File: src/rtl/pipe_pkg.sv
// Shared pipeline definitions: ALU opcodes, forwarding selects and EX control bundle.
package pipe_pkg;

    localparam logic [3:0] ALU_AND = 4'b0000;
    localparam logic [3:0] ALU_OR  = 4'b0001;
    localparam logic [3:0] ALU_ADD = 4'b0010;
    localparam logic [3:0] ALU_XOR = 4'b0011;
    localparam logic [3:0] ALU_LUI = 4'b0100;
    localparam logic [3:0] ALU_SUB = 4'b0110;
    localparam logic [3:0] ALU_SLT = 4'b0111;

    localparam logic [4:0] REG_ZERO = 5'd0;

    typedef enum logic [1:0] {
        FWD_REG,
        FWD_MEM,
        FWD_WB
    } fwd_sel_t;

    typedef struct packed {
        logic       valid;
        logic       reg_write;
        logic       mem_read;
        logic       mem_write;
        logic       alu_src;
        logic [3:0] alu_ctrl;
    } ex_ctrl_t;

endpackage

File: src/rtl/fwd_unit.sv
// EX-side operand forwarding: picks MEM, then WB, then the latched register value.
module fwd_unit
    import pipe_pkg::*;
#(
    parameter int DATA_W = 32
) (
    input  logic [4:0]        rs_addr,
    input  logic [4:0]        rt_addr,
    input  logic [DATA_W-1:0] rs_reg,
    input  logic [DATA_W-1:0] rt_reg,
    input  logic              mem_reg_write,
    input  logic [4:0]        mem_rd_addr,
    input  logic [DATA_W-1:0] mem_alu_out,
    input  logic              wb_reg_write,
    input  logic [4:0]        wb_rd_addr,
    input  logic [DATA_W-1:0] wb_data,
    output logic [DATA_W-1:0] rs_fwd,
    output logic [DATA_W-1:0] rt_fwd
);

    fwd_sel_t rs_sel, rt_sel;

    function automatic fwd_sel_t pick(input logic [4:0] a, input logic mw, input logic [4:0] ma,
                                      input logic ww, input logic [4:0] wa);
        if (mw && ma != REG_ZERO && ma == a) return FWD_MEM;
        if (ww && wa != REG_ZERO && wa == a) return FWD_WB;
        return FWD_REG;
    endfunction

    function automatic logic [DATA_W-1:0] mux(input fwd_sel_t s, input logic [DATA_W-1:0] r);
        case (s)
            FWD_MEM: return mem_alu_out;
            FWD_WB:  return wb_data;
            default: return r;
        endcase
    endfunction

    always_comb begin
        rs_sel = pick(rs_addr, mem_reg_write, mem_rd_addr, wb_reg_write, wb_rd_addr);
        rt_sel = pick(rt_addr, mem_reg_write, mem_rd_addr, wb_reg_write, wb_rd_addr);
        rs_fwd = mux(rs_sel, rs_reg);
        rt_fwd = mux(rt_sel, rt_reg);
    end

endmodule

File: src/rtl/id_ex_stage.sv
// ID/EX register with load-use stall and operand delivery to the ALU.
// FWD_UNIT_EN enables MEM/WB forwarding; without it, RAW hazards stall instead.
module id_ex_stage
    import pipe_pkg::*;
#(
    parameter int DATA_W = 32
) (
    input  logic              clk,
    input  logic              rst_n,
    input  logic              id_valid,
    input  logic [DATA_W-1:0] id_rs_data,
    input  logic [DATA_W-1:0] id_rt_data,
    input  logic [4:0]        id_rs_addr,
    input  logic [4:0]        id_rt_addr,
    input  logic [4:0]        id_rd_addr,
    input  logic [15:0]       id_imm,
    input  logic              id_alu_src,
    input  logic              id_ext_sign,
    input  logic [3:0]        id_alu_ctrl,
    input  logic              id_reg_write,
    input  logic              id_mem_read,
    input  logic              id_mem_write,
    input  logic              flush,
    input  logic              mem_reg_write,
    input  logic [4:0]        mem_rd_addr,
    input  logic [DATA_W-1:0] mem_alu_out,
    input  logic              wb_reg_write,
    input  logic [4:0]        wb_rd_addr,
    input  logic [DATA_W-1:0] wb_data,
    output logic              id_stall,
    output logic              ex_valid,
    output logic [DATA_W-1:0] ex_rs,
    output logic [DATA_W-1:0] ex_rt,
    output logic [DATA_W-1:0] ex_store_data,
    output logic [3:0]        ex_alu_ctrl,
    output logic [4:0]        ex_rd_addr,
    output logic              ex_reg_write,
    output logic              ex_mem_read,
    output logic              ex_mem_write
);

    ex_ctrl_t          ctrl_d, ctrl_q;
    logic [DATA_W-1:0] rs_data_d, rs_data_q, rt_data_d, rt_data_q, imm_d, imm_q;
    logic [4:0]        rs_addr_d, rs_addr_q, rt_addr_d, rt_addr_q, rd_addr_d, rd_addr_q;
    logic [DATA_W-1:0] rs_fwd, rt_fwd;
    logic              stall;

    function automatic logic src_hit(input logic [4:0] a, input logic [4:0] rs, input logic [4:0] rt);
        return a != REG_ZERO && (a == rs || a == rt);
    endfunction

    always_comb begin
        stall = 1'b0;
        if (id_valid) begin
            if (ctrl_q.valid && ctrl_q.mem_read && src_hit(rd_addr_q, id_rs_addr, id_rt_addr))
                stall = 1'b1;
`ifndef FWD_UNIT_EN
            // WB writers are covered by the write-first register file.
            if (ctrl_q.valid && ctrl_q.reg_write && src_hit(rd_addr_q, id_rs_addr, id_rt_addr))
                stall = 1'b1;
            if (mem_reg_write && src_hit(mem_rd_addr, id_rs_addr, id_rt_addr))
                stall = 1'b1;
`endif
        end
    end

    always_comb begin
        ctrl_d    = '0;
        rs_data_d = '0;
        rt_data_d = '0;
        imm_d     = '0;
        rs_addr_d = REG_ZERO;
        rt_addr_d = REG_ZERO;
        rd_addr_d = REG_ZERO;
        if (id_valid && !flush && !stall) begin
            ctrl_d.valid     = 1'b1;
            ctrl_d.reg_write = id_reg_write;
            ctrl_d.mem_read  = id_mem_read;
            ctrl_d.mem_write = id_mem_write;
            ctrl_d.alu_src   = id_alu_src;
            ctrl_d.alu_ctrl  = id_alu_ctrl;
            rs_data_d        = id_rs_data;
            rt_data_d        = id_rt_data;
            imm_d            = {{(DATA_W-16){id_ext_sign & id_imm[15]}}, id_imm};
            rs_addr_d        = id_rs_addr;
            rt_addr_d        = id_rt_addr;
            rd_addr_d        = id_rd_addr;
        end
    end

    always_ff @(posedge clk or negedge rst_n) begin
        if (!rst_n) begin
            ctrl_q    <= '0;
            rs_data_q <= '0;
            rt_data_q <= '0;
            imm_q     <= '0;
            rs_addr_q <= REG_ZERO;
            rt_addr_q <= REG_ZERO;
            rd_addr_q <= REG_ZERO;
        end else begin
            ctrl_q    <= ctrl_d;
            rs_data_q <= rs_data_d;
            rt_data_q <= rt_data_d;
            imm_q     <= imm_d;
            rs_addr_q <= rs_addr_d;
            rt_addr_q <= rt_addr_d;
            rd_addr_q <= rd_addr_d;
        end
    end

`ifdef FWD_UNIT_EN
    fwd_unit #(.DATA_W(DATA_W)) u_fwd (
        .rs_addr       (rs_addr_q),
        .rt_addr       (rt_addr_q),
        .rs_reg        (rs_data_q),
        .rt_reg        (rt_data_q),
        .mem_reg_write (mem_reg_write),
        .mem_rd_addr   (mem_rd_addr),
        .mem_alu_out   (mem_alu_out),
        .wb_reg_write  (wb_reg_write),
        .wb_rd_addr    (wb_rd_addr),
        .wb_data       (wb_data),
        .rs_fwd        (rs_fwd),
        .rt_fwd        (rt_fwd)
    );
`else
    logic unused_fwd;
    assign unused_fwd = ^{mem_alu_out, wb_reg_write, wb_rd_addr, wb_data, rs_addr_q, rt_addr_q};
    assign rs_fwd     = rs_data_q;
    assign rt_fwd     = rt_data_q;
`endif

    assign id_stall      = stall;
    assign ex_valid      = ctrl_q.valid;
    assign ex_rs         = rs_fwd;
    assign ex_store_data = rt_fwd;
    assign ex_rt         = ctrl_q.alu_src ? imm_q : rt_fwd;
    assign ex_alu_ctrl   = ctrl_q.alu_ctrl;
    assign ex_rd_addr    = rd_addr_q;
    assign ex_reg_write  = ctrl_q.reg_write;
    assign ex_mem_read   = ctrl_q.mem_read;
    assign ex_mem_write  = ctrl_q.mem_write;

endmodule

File: config.mk
export PLATFORM = ihp-sg13g2
export DESIGN_NAME = id_ex_stage
export DESIGN_NICKNAME = d
export VERILOG_FILES = /design/src/rtl/pipe_pkg.sv /design/src/rtl/fwd_unit.sv /design/src/rtl/id_ex_stage.sv
export SDC_FILE = /design/constraint.sdc
export NUM_CORES = 1
export LEC_CHECK = 0
export ABC_AREA = 1
export BUFFER_PORTS_ARGS = -buffer_cell sg13g2_buf_2
export CAP_MARGIN = 20
export CORE_MARGIN = 20
export CORE_UTILIZATION = 40
export CTS_BUF_LIST = sg13g2_buf_8
export CTS_CLUSTER_SIZE = 5
export DETAILED_ROUTE_END_ITERATION = 8
export GPL_TIMING_DRIVEN = 0
export PLACE_DENSITY = 0.79
export SYNTH_ARGS = -nofsm -noshare
export SYNTH_HDL_FRONTEND = slang
export SYNTH_HIERARCHICAL = 1
export SYNTH_SLANG_ARGS = --single-unit
File: constraint.sdc
create_clock -name clk -period 1 [get_ports clk]
set_input_delay 0.05 -clock clk [delete_from_list [all_inputs] [get_ports clk]]
set_output_delay 0.05 -clock clk [all_outputs]
set_load 0.05 [all_outputs]
==> flow_summary.yaml <==
run_status:
  status: "finished, violations left"
  violations: "fanout limit, setup timing"
setup_path:
  cp_slowest_stage_delay_ns: 0.20
  cp_cell_sequence: "xnor2_1, nand2_1, nor2_1, nand2_1, nand2_2, nand2_2, nand3_1, buf_8, buf_16, buf_16, buf_1, buf_8, nor2b_1"
  cp.buffers_inverters: 5
  setup.worst_path.end_class: "register"
  slowest_stage: "dfrbpq_2"
  crit_path_max_fanout: 7
  cpLargestDelayFamily: "buffers and inverters"
  cp.required_ns: 1.10
  start_kind: "register"
  crit_arrival_ns: 1.34
  path_class: "reg -> reg"
yosys:
  ys.flop_type: "dfrbpq_1"
  ys.warnings.count: 3
  yosysUniqueCellTypes: 20
  syn_avg_cell_area_um2: 22.93
  syn-cell-area_um2: 7176
  ys_seq_elements: 95
  yosysSeqAreaShare: 0.6485
  synth_cells: 313
  synth_fp_nets: 497
placed_design:
  place_area_um2: 9419
  io_buffers: 223
  dp_hpwl_um: 15230
  place_ws_ns: -0.8492
  gp_congestion: 0.6202
floorplanning:
  n_tap_cell: 0
  rows: 34
  start_util: 0.4184
  placeableCoreArea_um2: 17150
  die-area_um2: 30260
  io_pins: 294
  dieWidth_um: 173.9
  die_y_um: 173.9
route:
  routed_wirelength_um: 21880
  vias: 3655
  metal2_length_um: 12780
  first_pass_iters: 4
  wl_per_cell_um: 30.56
  drtIter0Drc: 185
  drc_errors: 0
  via_per_inst: 5.105
  wl_metal3_um: 8377
  metal4_length_um: 707
  detail-route-antenna-nets: 0
timing:
  tightest_slew_ns: 0.2424
  fin_tns_setup_ns: -15.55
  clock_skew_ns: 0.007830
  setup_slack_ns: -0.2326
  drv_fanout: 1
  fmax_ghz: 0.8113
  relSlewSlack: 0.9033
  fin_crit_sh: 1.233
  grt_setup_unrepaired: "true"
  setup_viol: 104
  drv_slew: 0
  fin_crit_ns: 1.233
  hold_viol: 0
cts:
  h-tree-depth: 4
  cts_tree: "done"
  insertion_delay_ns: 0.23
  clockRootBuffer: "buf_8"
  clk_pin_slew_ns: 0.03
  cts_max_path_buffers: 2
  cts_buffers: 17
  clock-sinks: 95
global_routing:
  grt_pass1_vias: 3896
  overflow: 0
  grt_pass1_wl_um: 31800
  groute.usage.overall: 0.09701
  grt_max_degree: 17
  grt_antenna_before_repair: 0
pwr:
  power_density_nw_per_um2: 728.0
  leakage_uw: 0.4417
  ir_drop_v: 0.006359
  finalPower_uw: 9196
final_layout:
  register_area_um2: 4665
  final_common_cell: "buf_2"
  fill_cells: 646
  nets: 887
  stdcell_area_um2: 12630
  drive_gt1_frac: 0.5014
  antenna_cells: 0
  final_cell_mix: "buf_2 (199), dlygate4sd3_1 (94), dfrbpq_1 (89), nor2b_2 (64), buf_8 (37)"
  multi_input_area_um2: 2081
  area_growth_pct: 76.03
hold_path:
  hold_path_class: "in -> async"
flow_run:
  maxCapViolations: 0
power breakdown:
part           switching [uW]  internal [uW]
Clock                     986           1280
Sequential               42.7           5320
Combinational             707            856
registers in the layout (all words and copies together) (netlist names):
| signal | cells |
|---|---|
| ex_rs | 32 |
| imm_q | 17 |
| ex_alu_ctrl | 4 |
| ex_valid | 1 |
| ctrl_q | 1 |
| ex_reg_write | 1 |
| ex_mem_read | 1 |
| ex_store_data | 32 |
| ex_mem_write | 1 |
| ex_rd_addr | 5 |
worst paths after layout:
path / startpoint / slack (ns) / end / cells after the start
setup / recovery: ex_rd_addr[1] / -0.23 / ex_rs[31] / 13
hold / removal: rst_n / 0.15 / ex_rs[10] / 2
setup reg to reg: ex_rd_addr[1] / -0.23 / ex_rs[31] / 13
hold reg to reg: ex_valid / 0.74 / ex_rd_addr[1] / 8
max in group asynchronous: rst_n / 0.29 / ex_valid / 4
min in group clk: flush / 0.28 / ex_rd_addr[1] / 7
synthesized netlist by cell type, types with 3 or more instances:
library cell | instances | area share
dfrbpq_1 | 95 | 0.65
nor2b_2 | 48 | 0.085
nor2b_1 | 44 | 0.056
inv_1 | 21 | 0.016
o21ai_1 | 17 | 0.021
mux2_1 | 16 | 0.040
xnor2_1 | 14 | 0.028
nand2_1 | 13 | 0.013
buf_1 | 9 | 0.0091
nor2_1 | 9 | 0.0091
buf_16 | 6 | 0.038
xor2_1 | 6 | 0.012
a21oi_1 | 3 | 0.0038
nor3_1 | 3 | 0.0038
logic make-up after synthesis:
| family | count (synthesis) | share of synthesized area |
|---|---|---|
| compound gates | 20 | 0.02528 |
| xor+xnor | 20 | 0.04046 |
| buf+inv | 41 | 0.07282 |
| flops | 95 | 0.6485 |
| mux | 16 | 0.04046 |
| simple gates | 121 | 0.1724 |
per-stage QoR:
stage / util / hold slack (ns) / instances
2_1_floorplan: - / 0.1366 / 313
3_3_place_gp: 0.5369 / 0.2031 / 536
3_5_place_dp: 0.5492 / 0.2045 / 565
4_1_cts: 0.7083 / 0.1383 / 706
5_1_grt: 0.7366 / 0.1505 / 716
6_report: 0.7366 / 0.1519 / 716
worst register-to-register path, stage delays in order, from the launching register on:
cell and delay [ns]:
dfrbpq_2 0.20, xnor2_1 0.09, nand2_1 0.04, nor2_1 0.04
nand2_1 0.04, nand2_2 0.06, nand2_2 0.04, nand3_1 0.11
buf_8 0.11, buf_16 0.07, buf_16 0.08, buf_1 0.09
buf_8 0.08, nor2b_1 0.06
layout make-up:
type	count	share of cell area
buffer	14	0.03232
clock buffer	17	0.03174
clock inverter	15	0.006464
inverter	21	0.009480
multi-input combinational	177	0.1648
sequential	95	0.3693
timing repair buffer	377	0.3860
routing by layer:
layer | vias up | track usage | share of wire
Metal1 | 1845 | - | -
Metal2 | 1712 | 0.2765 | 0.58
Metal3 | 96 | 0.1286 | 0.38
Metal4 | 2 | 0.0008923 | 0.032
Metal5 | - | 0 | 0.00050
what timing repair did:
action | in CTS | in global routing
gates resized for setup | 85 | 70
endpoints found under the hold margin | 94 | 0
setup buffers | 17 | 15
hold buffers | 94 | 0
endpoints found under the setup margin | 119 | 122
cloned | 0 | 0
pin swaps | 10 | 8
Note: power is estimated with default switching activity, not from simulation.
